Note: the PDK is modified. The flow below ran on ASAP7 with modified .lib files, in which the cells' delays, pin capacitances and power were randomly rescaled. The results are therefore not those of the original ASAP7. The other PDK files (.lef, .gds, wire RC) are unchanged.

$ cat src/rtl/cpu_stackctl_pkg.sv
// Shared constants for the CPU stack controller: FSM encodings,
// default geometry and the stack-pointer width helper.
package cpu_stackctl_pkg;

  // Default geometry: 2048 entries of 35 bits; host waits 4 cycles at most.
  localparam int DEPTH_LG_DEF = 11;
  localparam int WIDTH_DEF    = 35;
  localparam int STARVE_DEF   = 4;

  // Controller FSM encodings (kept as plain constants for legacy tools).
  localparam logic [1:0] ST_IDLE  = 2'd0;
  localparam logic [1:0] ST_FETCH = 2'd1;
  localparam logic [1:0] ST_RDATA = 2'd2;
  localparam logic [1:0] ST_HOST  = 2'd3;

  // The stack pointer counts 0..2**depth_lg inclusive, so it needs one extra bit.
  function automatic int sp_width(input int depth_lg);
    return depth_lg + 1;
  endfunction

endpackage

$ cat src/rtl/cpu_stackctl_arb.sv
// Host / writeback arbiter for the stack RAM. Writeback normally wins;
// the host wins when writeback is idle or once it has waited STARVE cycles.
module cpu_stack_arb
  import cpu_stackctl_pkg::*;
#(
  parameter int STARVE = STARVE_DEF
) (
  input  logic clk,
  input  logic rst_b,
  input  logic i_idle,
  input  logic i_wb_valid,
  input  logic i_host_req,
  output logic o_host_win
);

  localparam int CW = (STARVE < 1) ? 1 : $clog2(STARVE + 1);

  logic [CW-1:0] r_wait_cnt;
  logic          w_starved;

  assign w_starved = (r_wait_cnt >= CW'(STARVE));

  // Grant only from IDLE; gated by reset so no grant can leak while held in reset.
  assign o_host_win = rst_b & i_idle & i_host_req & (~i_wb_valid | w_starved);

  // Starvation counter: counts ungranted request cycles, saturates, clears on grant.
  always_ff @(posedge clk or negedge rst_b) begin
    if (!rst_b) begin
      r_wait_cnt <= '0;
    end else if (o_host_win) begin
      r_wait_cnt <= '0;
    end else if (i_host_req && !w_starved) begin
      r_wait_cnt <= r_wait_cnt + CW'(1);
    end else begin
      r_wait_cnt <= r_wait_cnt;
    end
  end

endmodule

$ cat src/rtl/cpu_stackctl.sv
// CPU stack controller: applies writeback pop/push ops to a RAM-backed
// stack, keeps the top-of-stack cached, refills it after pops, and shares
// the RAM port with a host through cpu_stack_arb.
module cpu_stackctl
  import cpu_stackctl_pkg::*;
#(
  parameter int DEPTH_LG = DEPTH_LG_DEF,
  parameter int WIDTH    = WIDTH_DEF,
  parameter int STARVE   = STARVE_DEF
) (
  input  logic                clk,
  input  logic                rst_b,
  // writeback op
  input  logic                wb_valid,
  input  logic                st__push_5a,
  input  logic [DEPTH_LG-1:0] st__to_pop_5a,
  input  logic [WIDTH-1:0]    st__to_push_5a,
  output logic                wb_stall,
  // host port
  input  logic                host_req,
  input  logic                host_we,
  input  logic [DEPTH_LG-1:0] host_addr,
  input  logic [WIDTH-1:0]    host_wdata,
  output logic                host_gnt,
  output logic [WIDTH-1:0]    host_rdata,
  output logic                host_rvalid,
  // stack RAM
  output logic                ram_en,
  output logic                ram_we,
  output logic [DEPTH_LG-1:0] ram_addr,
  output logic [WIDTH-1:0]    ram_wdata,
  input  logic [WIDTH-1:0]    ram_rdata,
  // stack status
  output logic [DEPTH_LG:0]   sp,
  output logic [WIDTH-1:0]    tos,
  output logic                tos_valid,
  output logic                err_underflow,
  output logic                err_overflow,
  input  logic                err_clr
);

  localparam int             SPW     = sp_width(DEPTH_LG);
  localparam logic [SPW-1:0] SP_FULL = {1'b1, {DEPTH_LG{1'b0}}};
  localparam logic [SPW-1:0] SP_ONE  = SPW'(1);

  logic [1:0]          r_state;
  logic [SPW-1:0]      r_sp;
  logic [WIDTH-1:0]    r_tos;
  logic                r_tos_valid;
  logic                r_err_uf;
  logic                r_err_of;
  logic                r_host_rd;

  logic                w_idle;
  logic                w_host_win;
  logic                w_accept;
  logic [SPW-1:0]      w_pop_ext;
  logic                w_under;
  logic [SPW-1:0]      w_base;
  logic                w_full;
  logic                w_push_ok;
  logic                w_ovf_ev;
  logic                w_unf_ev;
  logic                w_pop_only;
  logic [DEPTH_LG-1:0] w_sp_m1;
  logic                w_host_tos_hit;

  assign w_idle = (r_state == ST_IDLE);

  cpu_stack_arb #(
    .STARVE (STARVE)
  ) u_arb (
    .clk        (clk),
    .rst_b      (rst_b),
    .i_idle     (w_idle),
    .i_wb_valid (wb_valid),
    .i_host_req (host_req),
    .o_host_win (w_host_win)
  );

  // Writeback is held off outside IDLE and whenever the host takes the port.
  assign wb_stall = ~w_idle | w_host_win;
  assign host_gnt = w_host_win;
  assign w_accept = rst_b & wb_valid & ~wb_stall;

  // Pop first (clamped at empty), then an optional push on top of the base.
  assign w_pop_ext  = {1'b0, st__to_pop_5a};
  assign w_under    = (w_pop_ext > r_sp);
  assign w_base     = w_under ? '0 : (r_sp - w_pop_ext);
  assign w_full     = (w_base == SP_FULL);
  assign w_push_ok  = w_accept & st__push_5a & ~w_full;
  assign w_ovf_ev   = w_accept & st__push_5a & w_full;
  assign w_unf_ev   = w_accept & w_under;
  assign w_pop_only = w_accept & ~st__push_5a & (st__to_pop_5a != '0);

  assign w_sp_m1 = r_sp[DEPTH_LG-1:0] - DEPTH_LG'(1);

  // A host write that lands on the cached top entry must refresh the cache.
  assign w_host_tos_hit = w_host_win & host_we & r_tos_valid &
                          (r_sp != '0) & (host_addr == w_sp_m1);

  // RAM port mux: writeback push, host access, or the refill read in FETCH.
  always_comb begin
    ram_en    = 1'b0;
    ram_we    = 1'b0;
    ram_addr  = '0;
    ram_wdata = '0;
    if (w_push_ok) begin
      ram_en    = 1'b1;
      ram_we    = 1'b1;
      ram_addr  = w_base[DEPTH_LG-1:0];
      ram_wdata = st__to_push_5a;
    end else if (w_host_win) begin
      ram_en    = 1'b1;
      ram_we    = host_we;
      ram_addr  = host_addr;
      ram_wdata = host_wdata;
    end else if (r_state == ST_FETCH) begin
      ram_en    = 1'b1;
      ram_we    = 1'b0;
      ram_addr  = w_sp_m1;
      ram_wdata = '0;
    end else begin
      ram_en    = 1'b0;
    end
  end

  // Controller FSM: refill sequence after a pop, one-cycle host access slot.
  always_ff @(posedge clk or negedge rst_b) begin
    if (!rst_b) begin
      r_state <= ST_IDLE;
    end else begin
      case (r_state)
        ST_IDLE: begin
          if (w_host_win) begin
            r_state <= ST_HOST;
          end else if (w_pop_only && (w_base != '0)) begin
            r_state <= ST_FETCH;
          end else begin
            r_state <= ST_IDLE;
          end
        end
        ST_FETCH: r_state <= ST_RDATA;
        ST_RDATA: r_state <= ST_IDLE;
        ST_HOST:  r_state <= ST_IDLE;
        default:  r_state <= ST_IDLE;
      endcase
    end
  end

  // Stack pointer: a no-op leaves base == sp, an overflowing push leaves it full.
  always_ff @(posedge clk or negedge rst_b) begin
    if (!rst_b) begin
      r_sp <= '0;
    end else if (w_accept) begin
      r_sp <= w_push_ok ? (w_base + SP_ONE) : w_base;
    end else begin
      r_sp <= r_sp;
    end
  end

  // Top-of-stack cache: set by push, invalidated by pop, refilled in RDATA.
  always_ff @(posedge clk or negedge rst_b) begin
    if (!rst_b) begin
      r_tos       <= '0;
      r_tos_valid <= 1'b0;
    end else if (w_push_ok) begin
      r_tos       <= st__to_push_5a;
      r_tos_valid <= 1'b1;
    end else if (w_pop_only) begin
      r_tos       <= r_tos;
      r_tos_valid <= 1'b0;
    end else if (r_state == ST_RDATA) begin
      r_tos       <= ram_rdata;
      r_tos_valid <= 1'b1;
    end else if (w_host_tos_hit) begin
      r_tos       <= host_wdata;
      r_tos_valid <= r_tos_valid;
    end else begin
      r_tos       <= r_tos;
      r_tos_valid <= r_tos_valid;
    end
  end

  // Sticky error flags; a new event outranks a simultaneous clear.
  always_ff @(posedge clk or negedge rst_b) begin
    if (!rst_b) begin
      r_err_uf <= 1'b0;
      r_err_of <= 1'b0;
    end else begin
      r_err_uf <= w_unf_ev | (r_err_uf & ~err_clr);
      r_err_of <= w_ovf_ev | (r_err_of & ~err_clr);
    end
  end

  // Remember whether the granted host access was a read.
  always_ff @(posedge clk or negedge rst_b) begin
    if (!rst_b) begin
      r_host_rd <= 1'b0;
    end else if (w_host_win) begin
      r_host_rd <= ~host_we;
    end else begin
      r_host_rd <= r_host_rd;
    end
  end

  assign host_rvalid   = (r_state == ST_HOST) & r_host_rd;
  assign host_rdata    = host_rvalid ? ram_rdata : '0;

  assign sp            = r_sp;
  assign tos           = r_tos;
  assign tos_valid     = r_tos_valid;
  assign err_underflow = r_err_uf;
  assign err_overflow  = r_err_of;

endmodule

$ cat config.mk
export PLATFORM = asap7
export DESIGN_NAME = cpu_stackctl
export DESIGN_NICKNAME = d
export VERILOG_FILES = /design/src/rtl/cpu_stackctl_pkg.sv /design/src/rtl/cpu_stackctl_arb.sv /design/src/rtl/cpu_stackctl.sv
export SDC_FILE = /design/constraint.sdc
export NUM_CORES = 1
export LEC_CHECK = 0
export BUFFER_PORTS_ARGS = -buffer_cell BUFx2_ASAP7_75t_R
export CORE_MARGIN = 3
export CORE_UTILIZATION = 47
export CORNER = TC
export DETAILED_ROUTE_END_ITERATION = 16
export PLACE_DENSITY = 0.87
export SLEW_MARGIN = 15
export SYNTH_ARGS = -nofsm -noshare
export SYNTH_HDL_FRONTEND = slang
export SYNTH_SLANG_ARGS = --single-unit
export TC_NLDM_LIB_FILES = /design/modified/asap7sc7p5t_AO_RVT_TT_nldm_211120.lib /design/modified/asap7sc7p5t_INVBUF_RVT_TT_nldm_220122.lib /design/modified/asap7sc7p5t_OA_RVT_TT_nldm_211120.lib /design/modified/asap7sc7p5t_SIMPLE_RVT_TT_nldm_211120.lib /design/modified/asap7sc7p5t_SEQ_RVT_TT_nldm_220123.lib
$ cat constraint.sdc
# times in ps, capacitances in fF
create_clock -name clk -period 670 [get_ports clk]
set_clock_uncertainty 20 [all_clocks]
set_input_delay 33.5 -clock clk [delete_from_list [all_inputs] [get_ports clk]]
set_output_delay 33.5 -clock clk [all_outputs]
set_load 1 [all_outputs]
$ cat asap7_excerpts/config.mk
# Excerpt of asap7/config.mk
# The design's config.mk overrides what is set with ?=.
export DONT_USE_CELLS          = *x1p*_ASAP7* *xp*_ASAP7*
export DONT_USE_CELLS          += SDF* ICG*
export IO_PLACER_H             ?= M4
export IO_PLACER_V             ?= M5
export MIN_ROUTING_LAYER       ?= M2
export MIN_CLK_ROUTING_LAYER   ?= M4
export MAX_ROUTING_LAYER       ?= M7
$ cat asap7_excerpts/tech.lef
# Excerpt of asap7/lef/asap7_tech_1x_201209.lef
LAYER M2
  TYPE ROUTING ;
  DIRECTION HORIZONTAL ;
  WIDTH 0.018 ;
  PITCH 0.045 0.036 ;
END M2
LAYER M3
  TYPE ROUTING ;
  DIRECTION VERTICAL ;
  PITCH 0.036 ;
  WIDTH 0.018 ;
END M3
LAYER M4
  TYPE ROUTING ;
  DIRECTION HORIZONTAL ;
  PITCH 0.048 ;
  WIDTH 0.024 ;
END M4
LAYER M5
  TYPE ROUTING ;
  DIRECTION VERTICAL ;
  PITCH 0.048 ;
  WIDTH 0.024 ;
END M5
LAYER M6
  TYPE ROUTING ;
  DIRECTION HORIZONTAL ;
  PITCH 0.064 ;
  WIDTH 0.032 ;
END M6
LAYER M7
  TYPE ROUTING ;
  DIRECTION VERTICAL ;
  PITCH 0.064 ;
  WIDTH 0.032 ;
  TYPE ROUTING ;
  DIRECTION VERTICAL ;
END M7
# Excerpt of asap7/lef/asap7sc7p5t_28_R_1x_220121a.lef
SITE asap7sc7p5t
  CLASS CORE ;
  SIZE 0.054 BY 0.270 ;
END asap7sc7p5t
$ cat asap7_excerpts/setRC.tcl
# Excerpt of asap7/setRC.tcl
# kohm/um and fF/um, for estimates until the routed wires are extracted.
set_layer_rc -layer M2 -resistance 4.62311E-02 -capacitance 1.84542E-01
set_layer_rc -layer M3 -resistance 3.63251E-02 -capacitance 1.53955E-01
set_layer_rc -layer M4 -resistance 2.03083E-02 -capacitance 1.89434E-01
set_layer_rc -layer M5 -resistance 1.93005E-02 -capacitance 1.71593E-01
set_layer_rc -layer M6 -resistance 1.18619E-02 -capacitance 1.76146E-01
set_layer_rc -layer M7 -resistance 1.25311E-02 -capacitance 1.47030E-01
set_wire_rc -signal -resistance 3.23151E-02 -capacitance 1.73323E-01
set_wire_rc -clock -resistance 5.13971E-02 -capacitance 1.44549E-01
$ cat asap7_excerpts/modified/cells.lib
/* modified .lib: these are not the original PDK's values */
/* Excerpt of the modified library that the flow read. Cells: for some kinds of gate, the type with
   the most instances after synthesis of the first run. It also covers part of the worst setup path
   after layout of the first run. Delay tables are given for some arcs of that path, cut to the rows
   and columns near its slews and loads. Where several tables fit an arc's edges, the slowest sets
   its delay; tables that set no delay on this path are left out. Further tables are examples, with
   their first few index points only. Units and nominal conditions, the same in each file, are given
   once. Other cells, attributes and tables are omitted. */
/* /design/modified/asap7sc7p5t_AO_RVT_TT_nldm_211120.lib (modified) */
library (asap7sc7p5t_AO_RVT_TT_nldm_211120) {
  delay_model : table_lookup;
  capacitive_load_unit (1,ff);
  leakage_power_unit : "1pW";
  time_unit : "1ps";
  voltage_unit : "1V";
  nom_voltage : 0.7;
  lu_table_template (delay_template_7x7_x1) {
    variable_1 : input_net_transition;
    variable_2 : total_output_net_capacitance;
  }
  power_lut_template (power_template_7x7_x1) {
    variable_1 : input_transition_time;
    variable_2 : total_output_net_capacitance;
  }
  cell (AO211x2_ASAP7_75t_R) {
    area : 0.23328;
    pin (Y) {
      direction : output;
      function : "(A1 * A2) + (B) + (C)";
      timing () {
        related_pin : "B";
        timing_sense : positive_unate;
        timing_type : combinational;
        when : "(A1 * !A2 * !C)";
        cell_fall (delay_template_7x7_x1) {
          index_1 ("20, 40, 80");
          index_2 ("1.44, 2.88, 5.76");
          values ( \
            "37.3196, 42.0192, 49.8274", \
            "43.2283, 48.0208, 55.983", \
            "51.4638, 56.4522, 64.5727" \
          );
        }
      }
    }
    pin (A1) {
      direction : input;
      capacitance : 0.741815;
    }
    pin (A2) {
      direction : input;
      capacitance : 0.69896;
    }
    pin (B) {
      direction : input;
      capacitance : 0.67251;
    }
    pin (C) {
      direction : input;
      capacitance : 0.705093;
    }
  }
  cell (AO21x1_ASAP7_75t_R) {
    area : 0.08748;
    leakage_power () {
      value : 259.653;
    }
    pin (Y) {
      direction : output;
      function : "(A1 * A2) + (B)";
      internal_power () {
        related_pin : "B";
        when : "(!A1 * !A2)";
        rise_power (power_template_7x7_x1) {
          index_1 ("5, 10");
          index_2 ("0.72, 1.44");
          values ( \
            "0.0929862, 0.0967159", \
            "0.089159, 0.092678" \
          );
        }
      }
    }
    pin (A1) {
      direction : input;
      capacitance : 0.45594;
    }
    pin (A2) {
      direction : input;
      capacitance : 0.467416;
    }
    pin (B) {
      direction : input;
      capacitance : 0.468004;
    }
  }
}
/* /design/modified/asap7sc7p5t_INVBUF_RVT_TT_nldm_220122.lib (modified) */
library (asap7sc7p5t_INVBUF_RVT_TT_nldm_211120) {
  lu_table_template (delay_template_7x7_x1) {
    variable_1 : input_net_transition;
    variable_2 : total_output_net_capacitance;
  }
  power_lut_template (power_template_7x7_x1) {
    variable_1 : input_transition_time;
    variable_2 : total_output_net_capacitance;
  }
  cell (BUFx2_ASAP7_75t_R) {
    area : 0.0729;
    leakage_power () {
      value : 163.711;
    }
    pin (Y) {
      direction : output;
      function : "A";
      internal_power () {
        related_pin : "A";
        rise_power (power_template_7x7_x1) {
          index_1 ("5, 10, 20");
          index_2 ("1.44, 2.88, 5.76");
          values ( \
            "0.145986, 0.152967, 0.159272", \
            "0.142924, 0.149326, 0.156465", \
            "0.136551, 0.140638, 0.145222" \
          );
        }
      }
    }
    pin (A) {
      direction : input;
      capacitance : 0.400709;
    }
  }
  cell (BUFx3_ASAP7_75t_R) {
    area : 0.08748;
    pin (Y) {
      direction : output;
      function : "A";
      timing () {
        related_pin : "A";
        timing_sense : positive_unate;
        timing_type : combinational;
        cell_fall (delay_template_7x7_x1) {
          index_1 ("40, 80");
          index_2 ("1.44, 2.88, 5.76");
          values ( \
            "40.0846, 43.3918, 48.8734", \
            "52.2588, 55.8168, 61.6182" \
          );
        }
      }
    }
    pin (A) {
      direction : input;
      capacitance : 0.472193;
    }
  }
  cell (INVx1_ASAP7_75t_R) {
    area : 0.04374;
    leakage_power () {
      value : 103.341;
    }
    pin (Y) {
      direction : output;
      function : "!A";
      timing () {
        related_pin : "A";
        timing_sense : negative_unate;
        timing_type : combinational;
        cell_rise (delay_template_7x7_x1) {
          index_1 ("5, 10");
          index_2 ("0.72, 1.44, 2.88");
          values ( \
            "10.2226, 14.5651, 23.0517", \
            "12.8751, 17.1915, 25.6231" \
          );
        }
      }
    }
    pin (A) {
      direction : input;
      capacitance : 0.508341;
    }
  }
}
/* /design/modified/asap7sc7p5t_OA_RVT_TT_nldm_211120.lib (modified) */
library (asap7sc7p5t_OA_RVT_TT_nldm_211120) {
  lu_table_template (delay_template_7x7_x1) {
    variable_1 : input_net_transition;
    variable_2 : total_output_net_capacitance;
  }
  cell (OA21x2_ASAP7_75t_R) {
    area : 0.10206;
    leakage_power () {
      value : 323.636;
    }
    pin (Y) {
      direction : output;
      function : "(A1 * B) + (A2 * B)";
      timing () {
        related_pin : "A2";
        timing_sense : positive_unate;
        timing_type : combinational;
        cell_fall (delay_template_7x7_x1) {
          index_1 ("10, 20, 40");
          index_2 ("1.44, 2.88");
          values ( \
            "42.4406, 48.2956", \
            "47.7651, 53.618", \
            "57.9366, 63.8232" \
          );
        }
      }
    }
    pin (A1) {
      direction : input;
      capacitance : 0.416013;
    }
    pin (A2) {
      direction : input;
      capacitance : 0.438668;
    }
    pin (B) {
      direction : input;
      capacitance : 0.42949;
    }
  }
}
/* /design/modified/asap7sc7p5t_SIMPLE_RVT_TT_nldm_211120.lib (modified) */
library (asap7sc7p5t_SIMPLE_RVT_TT_nldm_211120) {
  lu_table_template (delay_template_7x7_x1) {
    variable_1 : input_net_transition;
    variable_2 : total_output_net_capacitance;
  }
  cell (AND2x4_ASAP7_75t_R) {
    area : 0.1458;
    pin (Y) {
      direction : output;
      function : "(A * B)";
      timing () {
        related_pin : "B";
        timing_sense : positive_unate;
        timing_type : combinational;
        cell_fall (delay_template_7x7_x1) {
          index_1 ("5, 10, 20, 40");
          index_2 ("2.88, 5.76");
          values ( \
            "17.0341, 19.8538", \
            "18.5564, 21.4072", \
            "21.9343, 24.779", \
            "27.817, 30.7206" \
          );
        }
      }
    }
    pin (A) {
      direction : input;
      capacitance : 1.13533;
    }
    pin (B) {
      direction : input;
      capacitance : 1.09492;
    }
  }
  cell (AND3x1_ASAP7_75t_R) {
    area : 0.08748;
    leakage_power () {
      value : 189.429;
    }
    pin (Y) {
      direction : output;
      function : "(A * B * C)";
    }
    pin (A) {
      direction : input;
      capacitance : 0.654628;
    }
    pin (B) {
      direction : input;
      capacitance : 0.613847;
    }
    pin (C) {
      direction : input;
      capacitance : 0.613042;
    }
  }
  cell (MAJx2_ASAP7_75t_R) {
    area : 0.13122;
    leakage_power () {
      value : 220.238;
    }
    pin (Y) {
      direction : output;
      function : "(A * B) + (A * C) + (B * C)";
      timing () {
        related_pin : "A";
        timing_sense : positive_unate;
        timing_type : combinational;
        cell_rise (delay_template_7x7_x1) {
          index_1 ("5, 10, 20");
          index_2 ("1.44, 2.88");
          values ( \
            "33.582, 39.541", \
            "35.868, 41.8152", \
            "40.8807, 46.8046" \
          );
        }
      }
    }
    pin (A) {
      direction : input;
      capacitance : 0.484071;
    }
    pin (B) {
      direction : input;
      capacitance : 0.913445;
    }
    pin (C) {
      direction : input;
      capacitance : 0.776798;
    }
  }
  cell (NAND2x1_ASAP7_75t_R) {
    area : 0.08748;
    leakage_power () {
      value : 136.853;
    }
    pin (Y) {
      direction : output;
      function : "(!A) + (!B)";
      timing () {
        related_pin : "A";
        timing_sense : negative_unate;
        timing_type : combinational;
        cell_rise (delay_template_7x7_x1) {
          index_1 ("5, 10");
          index_2 ("0.72, 1.44");
          values ( \
            "11.1035, 14.2752", \
            "12.939, 16.2148" \
          );
        }
      }
    }
    pin (A) {
      direction : input;
      capacitance : 1.00008;
    }
    pin (B) {
      direction : input;
      capacitance : 1.00023;
    }
  }
  cell (NOR2x1_ASAP7_75t_R) {
    area : 0.08748;
    leakage_power () {
      value : 88.6278;
    }
    pin (Y) {
      direction : output;
      function : "(!A * !B)";
      timing () {
        related_pin : "A";
        timing_sense : negative_unate;
        timing_type : combinational;
        cell_rise (delay_template_7x7_x1) {
          index_1 ("5, 10");
          index_2 ("0.72, 1.44, 2.88");
          values ( \
            "11.6802, 15.211, 22.1669", \
            "13.5724, 17.1312, 24.1233" \
          );
        }
      }
    }
    pin (A) {
      direction : input;
      capacitance : 1.00136;
    }
    pin (B) {
      direction : input;
      capacitance : 1.01718;
    }
  }
  cell (OR2x2_ASAP7_75t_R) {
    area : 0.08748;
    leakage_power () {
      value : 177.219;
    }
    pin (Y) {
      direction : output;
      function : "(A) + (B)";
      timing () {
        related_pin : "A";
        timing_sense : positive_unate;
        timing_type : combinational;
        cell_rise (delay_template_7x7_x1) {
          index_1 ("5, 10");
          index_2 ("1.44, 2.88, 5.76");
          values ( \
            "17.008, 20.1093, 25.6571", \
            "18.6297, 21.7456, 27.296" \
          );
        }
      }
    }
    pin (A) {
      direction : input;
      capacitance : 0.481381;
    }
    pin (B) {
      direction : input;
      capacitance : 0.494726;
    }
  }
  cell (TIEHIx1_ASAP7_75t_R) {
    area : 0.04374;
    leakage_power () {
      value : 1.13988;
    }
    pin (H) {
      direction : output;
      function : "1";
    }
  }
  cell (XNOR2x2_ASAP7_75t_R) {
    area : 0.16038;
    leakage_power () {
      value : 425.767;
    }
    pin (Y) {
      direction : output;
      function : "(A * B) + (!A * !B)";
      timing () {
        related_pin : "A";
        timing_sense : positive_unate;
        timing_type : combinational;
        when : "B";
        cell_rise (delay_template_7x7_x1) {
          index_1 ("5, 10");
          index_2 ("1.44, 2.88");
          values ( \
            "31.0583, 36.2998", \
            "32.6959, 37.9367" \
          );
        }
      }
    }
    pin (A) {
      direction : input;
      capacitance : 1.04074;
    }
    pin (B) {
      direction : input;
      capacitance : 1.00617;
    }
  }
}
/* /design/modified/asap7sc7p5t_SEQ_RVT_TT_nldm_220123.lib (modified) */
library (asap7sc7p5t_SEQ_RVT_TT_nldm_220123) {
  lu_table_template (delay_template_7x7) {
    variable_1 : input_net_transition;
    variable_2 : total_output_net_capacitance;
  }
  power_lut_template (passive_power_template_7x1) {
    variable_1 : input_transition_time;
  }
  cell (DFFASRHQNx1_ASAP7_75t_R) {
    area : 0.37908;
    leakage_power () {
      value : 441.489;
    }
    pin (QN) {
      direction : output;
      function : "IQN";
      timing () {
        related_pin : "CLK";
        timing_sense : non_unate;
        timing_type : rising_edge;
        cell_fall (delay_template_7x7) {
          index_1 ("40, 80");
          index_2 ("0.72, 1.44, 2.88");
          values ( \
            "86.3692, 94.3682, 106.824", \
            "97.6017, 105.627, 118.087" \
          );
        }
      }
    }
    pin (CLK) {
      direction : input;
      capacitance : 0.513818;
      internal_power () {
        when : "(!D * !RESETN * !SETN * !QN)";
        rise_power (passive_power_template_7x1) {
          index_1 ("5, 10");
          values ( \
            "0.210941, 0.208645" \
          );
        }
      }
    }
    pin (D) {
      direction : input;
      capacitance : 0.623464;
    }
    pin (RESETN) {
      direction : input;
      capacitance : 0.821167;
    }
    pin (SETN) {
      direction : input;
      capacitance : 1.19819;
    }
    ff (IQN,IQNN) {
      clear : "!SETN";
      clocked_on : "CLK";
      next_state : "!D";
      preset : "!RESETN";
    }
  }
}
The following results are with the modified .lib, not the original.
Use of the excerpt's cells after synthesis of the first run
cells by type
  cell                           number  area of all instances (µm²)
  BUFx2                          100     7.290
  AO21x1                         85      7.436
  INVx1                          61      2.668
  AND3x1                         60      5.249
  DFFASRHQNx1                    56      21.228
  NAND2x1                        56      4.899
  OA21x2                         54      5.511
  OR2x2                          49      4.287
  XNOR2x2                        27      4.330
  MAJx2                          8       1.050
  BUFx3                          6       0.525
  NOR2x1                         6       0.525
  AO211x2                        3       0.700
  TIEHIx1                        1       0.044
  types not in the excerpt (24)  191     22.832
  total                          763     88.574

Worst setup path after layout of the first run, arc by arc
Extracted parasitics: loads include the wires, and delays are computed at the effective capacitance, not at the whole load.

launch
  kind = reg2out
  clock arrival at the launching flip-flop = 90.3 ps

arcs
  cell         pins       transitions   input wire delay (ps)  input slew (ps)  load capacitance (fF)  arc delay (ps)
  DFFASRHQNx1  CLK to QN  rise to fall  0.0                    47.0             2.31                   103.7
  BUFx3        A to Y     fall to fall  0.1                    47.5             1.51                   42.5
  OA211x2      C to Y     fall to fall  0.1                    13.6             0.71                   63.9
  AO211x2      B to Y     fall to fall  0.0                    21.8             1.55                   38.2
  OA21x2       A2 to Y    fall to fall  0.1                    15.2             2.87                   50.9
  OA211x2      A1 to Y    fall to fall  0.2                    27.6             0.83                   59.9
  AO211x2      C to Y     fall to fall  0.1                    22.4             1.16                   36.4
  OA21x2       A2 to Y    fall to fall  0.1                    13.4             1.41                   44.1
  OA31x2       A1 to Y    fall to fall  0.1                    18.8             3.46                   54.1
  BUFx6f       A to Y     fall to fall  0.2                    34.9             3.48                   36.9
  AND2x4       B to Y     fall to fall  1.1                    14.4             2.39                   19.5
  AO222x2      B2 to Y    fall to fall  0.2                    8.5              1.10                   57.4
  BUFx6f       A to Y     fall to fall  0.1                    21.1             1.50                   29.1

end of the path
  data arrival time = 729.4 ps
  data required time = 616.5 ps
  slack = -112.9 ps

The following results are with the modified .lib, not the original.
==> metrics.log, run 1 <==
[metrics] run status: finished, violations left
[metrics] violations in the final reports: negative setup slack
[metrics] footprint of the flip-flops and latches: 21.2 µm²
[metrics] largest net degree at the start of global routing: 53
[metrics] synthesized instance count: 763
[metrics] signed area change from the synthesized netlist to the final layout: 39.3%
[metrics] Startpoint Class: flop
[metrics] Post-Route WL: 3440 µm
[metrics] global routing usage summed across all routing layers: 0.101
[metrics] Yosys top cell by area: DFFASRHQNx1
[metrics] drt first pass iters: 4
[metrics] number of design rule violations left after detail routing: 0
[metrics] Critical Path RT: 617 ps
[metrics] Placement Cell Area: 110 µm²
[metrics] mean number of vias per cell: 7.24
[metrics] IR drop worst, VDD: 2490 µV
[metrics] category of the worst setup path capture point: primary output
[metrics] achievable frequency: 1.28 GHz
[metrics] final max-slew violation count: 0
[metrics] count of inserted antenna diode cells: 0
[metrics] Clk Latency, worst-skew pair: 92 ps
[metrics] die outline area: 389 µm²
[metrics] Syn. warnings: 1
[metrics] wire length of the first global-routing pass: 4860 µm
[metrics] root buffer cell: BUFx4
[metrics] cell types with the highest counts after synthesis: BUFx2, AO21x1, INVx1
[metrics] final hold viol count: 0
[metrics] number of placed instances, taps included: 1122
[metrics] buffer levels on the longest clock path: 2
[metrics] main area contributors after synthesis: DFFASRHQNx1, AO21x1, BUFx2, OA21x2, AND3x1
[metrics] setup repair after global routing missed its margin: yes
[metrics] number of maximum-capacitance constraint violations: 0
[metrics] floorplan die height: 19.7 µm
[metrics] power per standard cell area: 7100 mW/mm²
[metrics] pre-CTS WS: -18.5 ps
[metrics] deepest level of the CTS H-tree: 2
[metrics] count of final setup violators: 84
[metrics] boundary pin count: 270
[metrics] gpl congestion: 0.576
[metrics] count of nets after finishing: 1294
[metrics] summed instance area of the synthesized netlist: 88.6 µm²
[metrics] worst-path cell with the longest stage delay: DFFASRHQNx1
[metrics] total congestion overflow after global routing: 0
[metrics] count of port buffers added during placement: 269
[metrics] x dimension of the die: 19.7 µm
[metrics] starting density of the core: 0.490
[metrics] slack of the worst reg-to-reg path: -38 ps
[metrics] Period minus WS final: 783 ps
[metrics] leakage dissipation: 168 nW
[metrics] sequential element share of the synthesized area: 0.240
[metrics] total number of placement rows: 49
[metrics] routed via count: 9103
[metrics] core footprint: 181 µm²
[metrics] Yosys top cell area share: 0.240
[metrics] number of library cell types mapped by synthesis: 38
[metrics] transition time of the tightest slew-check pin: 199 ps
[metrics] Min-Delay Path Class: in -> reg
[metrics] register bit total from synthesis: 56
[metrics] number of CTS-inserted buffers: 5
[metrics] DP Wirelength: 2570 µm
[metrics] post-route total power: 0.876 mW
[metrics] multi-input logic area: 56.9 µm²
[metrics] Max stage delay on crit path: 104 ps
[metrics] dominant synthesized flop cell: DFFASRHQNx1
[metrics] post-layout instance count excluding filler cells: 1258
[metrics] initial drt markers: 144
[metrics] CTS tree: done
[metrics] minimum setup slack in the final design: -113 ps
[metrics] wire length per cell after detailed routing: 2.74 µm
[metrics] utilization after layout: 0.683
[metrics] CP Data Arrival Time: 729 ps
[metrics] number of clock sinks: 56
[metrics] Worst-path clk slew: 49 ps
[metrics] Max Fanout on Critical Path: 4
[metrics] final antenna-violating net count: 0
[metrics] # fillers: 826
[metrics] final instance area: 123 µm²
[metrics] period utilization: 1.17
[metrics] via count of the first global-routing pass: 8251
[metrics] share of cells above drive strength 1: 0.591
[metrics] relative slew slack: 0.379
[metrics] Synth Area per Inst: 0.116 µm²
[metrics] ys async rst share: 1.00
[metrics] worst path cell trace: BUFx3, OA211x2, AO211x2, OA21x2, OA211x2, AO211x2, OA21x2, OA31x2, BUFx6f, AND2x4, AO222x2, BUFx6f
[metrics] leading cell type by number of instances after synthesis: BUFx2
[metrics] worst setup path class: reg -> out
power by group:
part	switching (mW)	leakage (nW)	internal (mW)
registers	0.0378	15.7	0.132
clock network	0.0379	1.79	0.0137
logic	0.329	151	0.325
state kept, by name, summed over array words and instances, names as in the netlist:
| name | cells |
|---|---|
| sp | 12 |
| r_host_rd | 1 |
| err_underflow | 1 |
| tos | 35 |
| tos_valid | 1 |
| r_state | 2 |
| u_arb.r_wait_cnt | 3 |
| err_overflow | 1 |
critical path: cells and delay by family (launching register included):
kind | cells | cell delay, ps
AO/OA/AOI/OAI | 8 | 405
buffers and inverters | 3 | 109
flip-flops | 1 | 104
AND/OR/NAND/NOR | 1 | 19
path summary, 6_finish.rpt:
path | startpoint | end | cells past startpoint
max | sp[1]$_DFFE_PN0P_ | ram_addr[3] | 12
min | st__to_push_5a[6] | tos[6]$_DFFE_PN0P_ | 4
max reg2reg | sp[0]$_DFFE_PN0P_ | tos[13]$_DFFE_PN0P_ | 14
min reg2reg | err_underflow$_DFF_PN0_ | err_underflow$_DFF_PN0_ | 1
max in group asynchronous | rst_b | tos[24]$_DFFE_PN0P_ | 6
min in group asynchronous | rst_b | tos[17]$_DFFE_PN0P_ | 5
metrics by stage:
stage	hold slack (ps)	setup TNS [ps]
2_1_floorplan	-15.5	-1530
3_3_place_gp	41.1	-200
3_5_place_dp	41.5	-760
4_1_cts	0.230	-5482
5_1_grt	0.0473	-7516
6_report	4.28	-5644
layout make-up:
type                       instances  area share
inverter                          61      0.0219
tie                               56      0.0199
clock buffer                       5     0.00414
multi-input combinational        537       0.461
clock inverter                     3     0.00626
tap                               98      0.0232
sequential                        56       0.172
timing repair buffer             442       0.292
metal layers:
| metal | wire [µm] | GRT usage | up-vias |
|---|---|---|---|
| M1 | - | - | 3298 |
| M2 | 1100 | 0.203 | 4727 |
| M3 | 1520 | 0.196 | 912 |
| M4 | 572 | 0.0475 | 164 |
| M5 | 259 | 0.0468 | 2 |
| M6 | 0 | 0 | 0 |
| M7 | 0 | 0 | - |
cells by family after synthesis:
logic type                 Yosys count  synth area share
DFF                                 56             0.240
other                                1          0.000494
adders and majority gates            9            0.0142
buffers and inverters              169             0.121
xor gates and xnor gates            41            0.0742
AOI/OAI and AO/OA                  225             0.285
and+or+nand+nor                    262             0.265
layout by cell type (no fill, tap or decap), types with 7 or more instances in the layout:
| master | Yosys | layout |
|---|---|---|
| AO21x1 | 85 | 85 |
| OA21x2 | 54 | 54 |
| INVx1 | 61 | 59 |
| OAI21x1 | 9 | 9 |
| BUFx2 | 100 | 328 |
| AND4x1 | 9 | 9 |
| TIEHIx1 | 1 | 56 |
| BUFx6f | 1 | 24 |
| XOR2x2 | 14 | 14 |
| BUFx3 | 6 | 85 |
| XNOR2x2 | 27 | 27 |
| AND3x1 | 60 | 59 |
| DFFASRHQNx1 | 56 | 56 |
| MAJx2 | 8 | 8 |
| AND2x2 | 55 | 53 |
| OR2x2 | 49 | 49 |
| NAND2x1 | 56 | 56 |
| OR3x1 | 13 | 13 |
| AO221x1 | 7 | 7 |
| AO22x1 | 38 | 33 |
what timing repair did:
action,in CTS,in global routing
hold buffers,97,5
endpoints found under the setup margin,75,87
pin swaps,15,12
setup buffers,13,5
cloned,8,0
hold endpoints to repair,101,5
resized for setup,74,14
Power figures use the tool's default switching activity.
==> run 2, diff against run 1 <==
Settings changed: CORE_UTILIZATION 47 to 52, PLACE_DENSITY 0.87 to 0.85.
Clock period 670 ps to 845 ps, I/O delays scaled along.
The following results are with the modified .lib, not the original.
==> run 2 against run 1 <==
Net effect:
- count of clock-buffer cells in the layout is the same
- via count shrank 6.6%
- largest power group unchanged
- largest cell class unchanged
- critical path depth is the same
- worst setup slack gained 130 ps
- clock power shrank 30%
- the run now ends clean
==> metrics.log, run 2 (synthesis gave the netlist of run 1 again) <==
[metrics] achievable frequency: 1.21 GHz
[metrics] share of cells above drive strength 1: 0.560
[metrics] final antenna-violating net count: 0
[metrics] minimum setup slack in the final design: 18.5 ps
[metrics] buffer levels on the longest clock path: 2
[metrics] total congestion overflow after global routing: 0
[metrics] drt first pass iters: 6
[metrics] total length of routed M4 wires: 523 µm
[metrics] count of nets after finishing: 1227
[metrics] floorplan die height: 19.1 µm
[metrics] number of design rule violations left after detail routing: 0
[metrics] number of maximum-capacitance constraint violations: 0
[metrics] endpoint of the worst-slack reg-to-reg timing path: tos[30]$_DFFE_PN0P_
[metrics] power per standard cell area: 5520 mW/mm²
[metrics] number of placed instances, taps included: 1091
[metrics] Critical Path RT: 783 ps
[metrics] setup repair after global routing missed its margin: no
[metrics] Worst-path clk slew: 44 ps
[metrics] relative slew slack: 0.425
[metrics] core footprint: 165 µm²
[metrics] CTS tree: done
[metrics] Post-Route WL: 3130 µm
[metrics] commonest cells after routing, fill and taps aside: BUFx2, AO21x1, AND3x1, INVx1
[metrics] slack of the worst reg-to-reg path: 114 ps
[metrics] deepest level of the CTS H-tree: 2
[metrics] final max-slew violation count: 0
[metrics] count of final setup violators: 0
[metrics] transition time of the tightest slew-check pin: 184 ps
[metrics] boundary pin count: 270
[metrics] flip-flop count of the largest register after layout: 35
[metrics] Min-Delay Path Class: in -> reg
[metrics] wire length of the first global-routing pass: 4510 µm
[metrics] crit path to: ram_addr[0]
[metrics] count of port buffers added during placement: 269
[metrics] via count of the first global-routing pass: 7692
[metrics] starting density of the core: 0.536
[metrics] amount of wire on M3 after detailed routing: 1320 µm
[metrics] category of the worst setup path capture point: primary output
[metrics] gpl congestion: 0.589
[metrics] post-layout instance count excluding filler cells: 1187
[metrics] number of CTS-inserted buffers: 5
[metrics] launching element of the worst setup path: sp[0]$_DFFE_PN0P_
[metrics] mean number of vias per cell: 7.17
[metrics] IR drop worst, VDD: 1630 µV
[metrics] largest net degree at the start of global routing: 53
[metrics] depth of the most critical reg-to-reg path: 13
[metrics] quantity of gates resized following cts: 0
[metrics] CP Data Arrival Time: 764 ps
[metrics] number of clock sinks: 56
[metrics] Startpoint Class: flop
[metrics] final hold viol count: 0
[metrics] total negative setup slack: 0 ps
[metrics] # fillers: 900
[metrics] pre-CTS WS: 65.0 ps
[metrics] x dimension of the die: 19.1 µm
[metrics] worst setup path class: reg -> out
[metrics] wire length per cell after detailed routing: 2.64 µm
[metrics] initial drt markers: 232
[metrics] Period minus WS final: 826 ps
[metrics] global routing usage summed across all routing layers: 0.0982
[metrics] period utilization: 0.978
[metrics] routed via count: 8506
[metrics] most frequent standard cell in the layout excluding fill and tap cells: BUFx2
[metrics] root buffer cell: BUFx4
[metrics] DP Wirelength: 2470 µm
[metrics] leakage dissipation: 147 nW
[metrics] Max Fanout on Critical Path: 10
[metrics] signed area change from the synthesized netlist to the final layout: 29.1%
[metrics] count of inserted antenna diode cells: 0
[metrics] run status: completed
[metrics] total number of placement rows: 47
[metrics] die outline area: 363 µm²
[metrics] Worst R2R Start: sp[0]$_DFFE_PN0P_
[metrics] Clk Latency, worst-skew pair: 88 ps
[metrics] wire length on M2: 1030 µm
run 2: changes by cell type in the layout (fill, tap and decap cells not counted), sizes merged:
cell     previous run  this run
BUF               447       380
CKINVDC             2         0
INV                62        64
run 2: worst min-delay path by stage:
stage,startpoint,endpoint,cells past startpoint
floorplan,rst_b,err_overflow$_DFF_PN0_,0
global placement,rst_b,tos[16]$_DFFE_PN0P_,1
detailed placement,rst_b,tos[16]$_DFFE_PN0P_,1
CTS,st__push_5a,tos_valid$_DFFE_PN0P_,4
global route,st__push_5a,tos_valid$_DFFE_PN0P_,4
finish,st__push_5a,tos_valid$_DFFE_PN0P_,4
run 2: timing repair:
action | in CTS | in global routing
endpoints found under the setup margin | 37 | 6
pin swaps | 1 | 2
setup buffers | 5 | 0
hold endpoints to repair | 67 | 0
hold buffers | 83 | 0
run 2: layout make-up:
type                    count  area [µm²]  share of cell area
well taps                  94        2.74              0.0240
clock inverters             3       0.204             0.00178
inverters                  61        2.70              0.0236
clock buffers               5       0.510             0.00446
tie cells                  56        2.45              0.0214
flip-flops and latches     56        21.2               0.186
multi-input cells         537        56.6               0.495
repair buffers            375        28.0               0.245
run 2: report_power, final:
part | internal (mW) | switching, mW | total (mW)
Sequential | 0.105 | 0.0388 | 0.144
Clock | 0.00977 | 0.0264 | 0.0362
Combinational | 0.216 | 0.235 | 0.451
Total | 0.331 | 0.300 | 0.631
run 2: metrics by stage:
stage | power, mW | cell area (µm²) | hold WS, ps | util
finish | 0.631 | 114 | 3.12 | 0.693
floorplan | 0.514 | 91.0 | -6.74 | -
global placement | 0.583 | 107 | 37.1 | 0.649
detailed placement | 0.589 | 107 | 36.5 | 0.649
global route | 0.660 | 114 | 2.62 | 0.693
CTS | 0.631 | 114 | 0.495 | 0.693
run 2: routing by layer:
metal / GRT usage / vias to the layer above / part of all wire
M1: - / 3164 / -
M2: 0.202 / 4413 / 0.33
M3: 0.182 / 780 / 0.42
M4: 0.0508 / 143 / 0.17
M5: 0.0477 / 4 / 0.078
M6: 0 / 2 / 0
M7: 0 / - / 0.0013
run 2: critical path, cell delays in order (launching register included):
cell         delay, ps
DFFASRHQNx1         95
AND2x2              30
FAx1                47
INVx1               30
MAJx2               55
AO21x1              44
OA31x2              55
XNOR2x2             56
OA21x2              58
OA31x2              60
BUFx3               50
AO222x2             60
BUFx2               34
==> run 3, diff against run 2 <==
Settings changed: CORE_MARGIN 3 to default, CTS_BUF_LIST from default to BUFx16f_ASAP7_75t_R.
Clock period 845 ps to 924 ps, I/O delays scaled along.
The following results are with the modified .lib, not the original.
==> run 3 against run 2 <==
Net effect:
- global-route usage increased by 2.8 points
- count of clock-buffer cells in the layout unchanged
- via count is 6.7% lower
- final area down 5.3%
- clock power increased by 63%
- sequential share of layout area grew 1.0 points
- utilization decreased by 5.0 points
- largest cell class unchanged
==> metrics.log, run 3 (synthesis gave the netlist of run 1 again) <==
[metrics] run status: completed
[metrics] count of nets after finishing: 1134
[metrics] flip-flop count of the largest register after layout: 35
[metrics] core footprint: 169 µm²
[metrics] count of inserted antenna diode cells: 0
[metrics] x dimension of the die: 15.1 µm
[metrics] number of design rule violations left after detail routing: 0
[metrics] post-layout instance count excluding filler cells: 1096
[metrics] total number of placement rows: 48
[metrics] category of the worst setup path capture point: primary output
[metrics] routed via count: 7940
[metrics] Critical Path RT: 858 ps
[metrics] share of cells above drive strength 1: 0.518
[metrics] period utilization: 0.926
[metrics] count of final setup violators: 0
[metrics] post-CTS setup buffers: 0
[metrics] die outline area: 227 µm²
[metrics] floorplan die height: 15.1 µm
[metrics] number of placed instances, taps included: 1086
[metrics] final max-slew violation count: 0
[metrics] mean number of vias per cell: 7.24
[metrics] DP Wirelength: 1890 µm
[metrics] most frequent standard cell in the layout excluding fill and tap cells: BUFx2
[metrics] gpl congestion: 0.598
[metrics] root buffer cell: BUFx16f
[metrics] initial drt markers: 199
[metrics] Min-Delay Path Class: in -> async
[metrics] relative slew slack: 0.220
[metrics] setup repair after global routing missed its margin: no
[metrics] deepest level of the CTS H-tree: 2
[metrics] buffer levels on the longest clock path: 2
[metrics] total negative setup slack: 0 ps
[metrics] # fillers: 974
[metrics] largest net degree at the start of global routing: 53
[metrics] Clk Latency, worst-skew pair: 59 ps
[metrics] drt first pass iters: 4
[metrics] Max Fanout on Critical Path: 42
[metrics] wire length per cell after detailed routing: 2.21 µm
[metrics] number of clock sinks: 56
[metrics] Period minus WS final: 856 ps
[metrics] total length of routed M4 wires: 344 µm
[metrics] commonest cells after routing, fill and taps aside: BUFx2, AO21x1, INVx1, AND3x1
[metrics] via count of the first global-routing pass: 7295
[metrics] slack of the worst reg-to-reg path: 148 ps
[metrics] wire length on M2: 826 µm
[metrics] final antenna-violating net count: 0
[metrics] minimum setup slack in the final design: 68.5 ps
[metrics] signed area change from the synthesized netlist to the final layout: 22.3%
[metrics] boundary pin count: 270
[metrics] CP Data Arrival Time: 789 ps
[metrics] count of port buffers added during placement: 269
[metrics] amount of wire on M3 after detailed routing: 1120 µm
[metrics] Fin Hold WS: 1.55 ps
[metrics] wire length of the first global-routing pass: 3720 µm
[metrics] CTS tree: done
[metrics] IR drop worst, VDD: 1520 µV
[metrics] multi-input logic area: 56.6 µm²
[metrics] pre-CTS WS: 138 ps
[metrics] starting density of the core: 0.525
[metrics] footprint of the flip-flops and latches: 21.2 µm²
[metrics] power per standard cell area: 5410 mW/mm²
[metrics] worst setup path class: reg -> out
[metrics] Post-Route WL: 2420 µm
[metrics] global routing usage summed across all routing layers: 0.126
[metrics] achievable frequency: 1.17 GHz
[metrics] total congestion overflow after global routing: 0
[metrics] leakage dissipation: 140 nW
[metrics] number of CTS-inserted buffers: 5
[metrics] Worst-path clk slew: 18 ps
[metrics] transition time of the tightest slew-check pin: 249 ps
[metrics] Startpoint Class: flop
[metrics] Top Metal Used: M5
[metrics] final hold viol count: 0
[metrics] number of maximum-capacitance constraint violations: 0
run 3: cell types whose count changed in the layout (fill, tap and decap cells not counted), sizes merged:
cell,before,now
BUF,380,287
run 3: repair_timing:
item                                   4_1_cts  5_1_grt
hold buffers                                 2        0
endpoints found under the hold margin       32        0
gates resized for setup                      0        0
run 3: metrics by stage:
step,utilization,power [mW],cell area [µm²]
floorplan,-,0.470,91.0
global placement,0.631,0.521,106
detailed placement,0.631,0.526,106
CTS,0.642,0.586,108
global route,0.642,0.613,108
finish,0.642,0.586,108
run 3: layer usage:
layer,vias to the layer above,track usage
M6,0,0
M1,2978,-
M3,630,0.254
M5,0,0.0424
M7,-,0
M4,126,0.0388
M2,4206,0.279
run 3: final cells by class:
cell class / instances / share of cell area
tap: 96 / 0.0258
tie: 56 / 0.0226
multi-input combinational: 537 / 0.522
timing repair buffer: 282 / 0.192
inverter: 61 / 0.0249
sequential: 56 / 0.196
clock inverter: 3 / 0.00188
clock buffer: 5 / 0.0148
run 3: worst paths after layout:
check                                             start                      end  cells after the start
min in group clk                                err_clr   err_overflow$_DFF_PN0_                      3
worst max register to register        sp[0]$_DFFE_PN0P_      tos[17]$_DFFE_PN0P_                     12
worst min register to register  err_underflow$_DFF_PN0_  err_underflow$_DFF_PN0_                      1
max in group asynchronous                         rst_b        sp[0]$_DFFE_PN0P_                      3
worst max-delay path                  sp[1]$_DFFE_PN0P_            ram_wdata[22]                     11
worst min-delay path                              rst_b      tos[23]$_DFFE_PN0P_                      2
run 3: power breakdown:
part	internal [mW]	total [mW]	leakage (nW)	switching, mW
Clock	0.0320	0.0590	3.48	0.0270
Combinational	0.189	0.390	121	0.202
Sequential	0.0968	0.137	15.7	0.0398
Total	0.317	0.586	140	0.268
run 3: critical path: stages (launching register included):
cell         delay, ps
DFFASRHQNx1        113
FAx1                66
INVx1               31
MAJx2               46
AO21x1              43
OA31x2              69
XNOR2x2             68
OA21x2              58
OA31x2              52
BUFx3               63
AO22x1              68
BUFx2               32
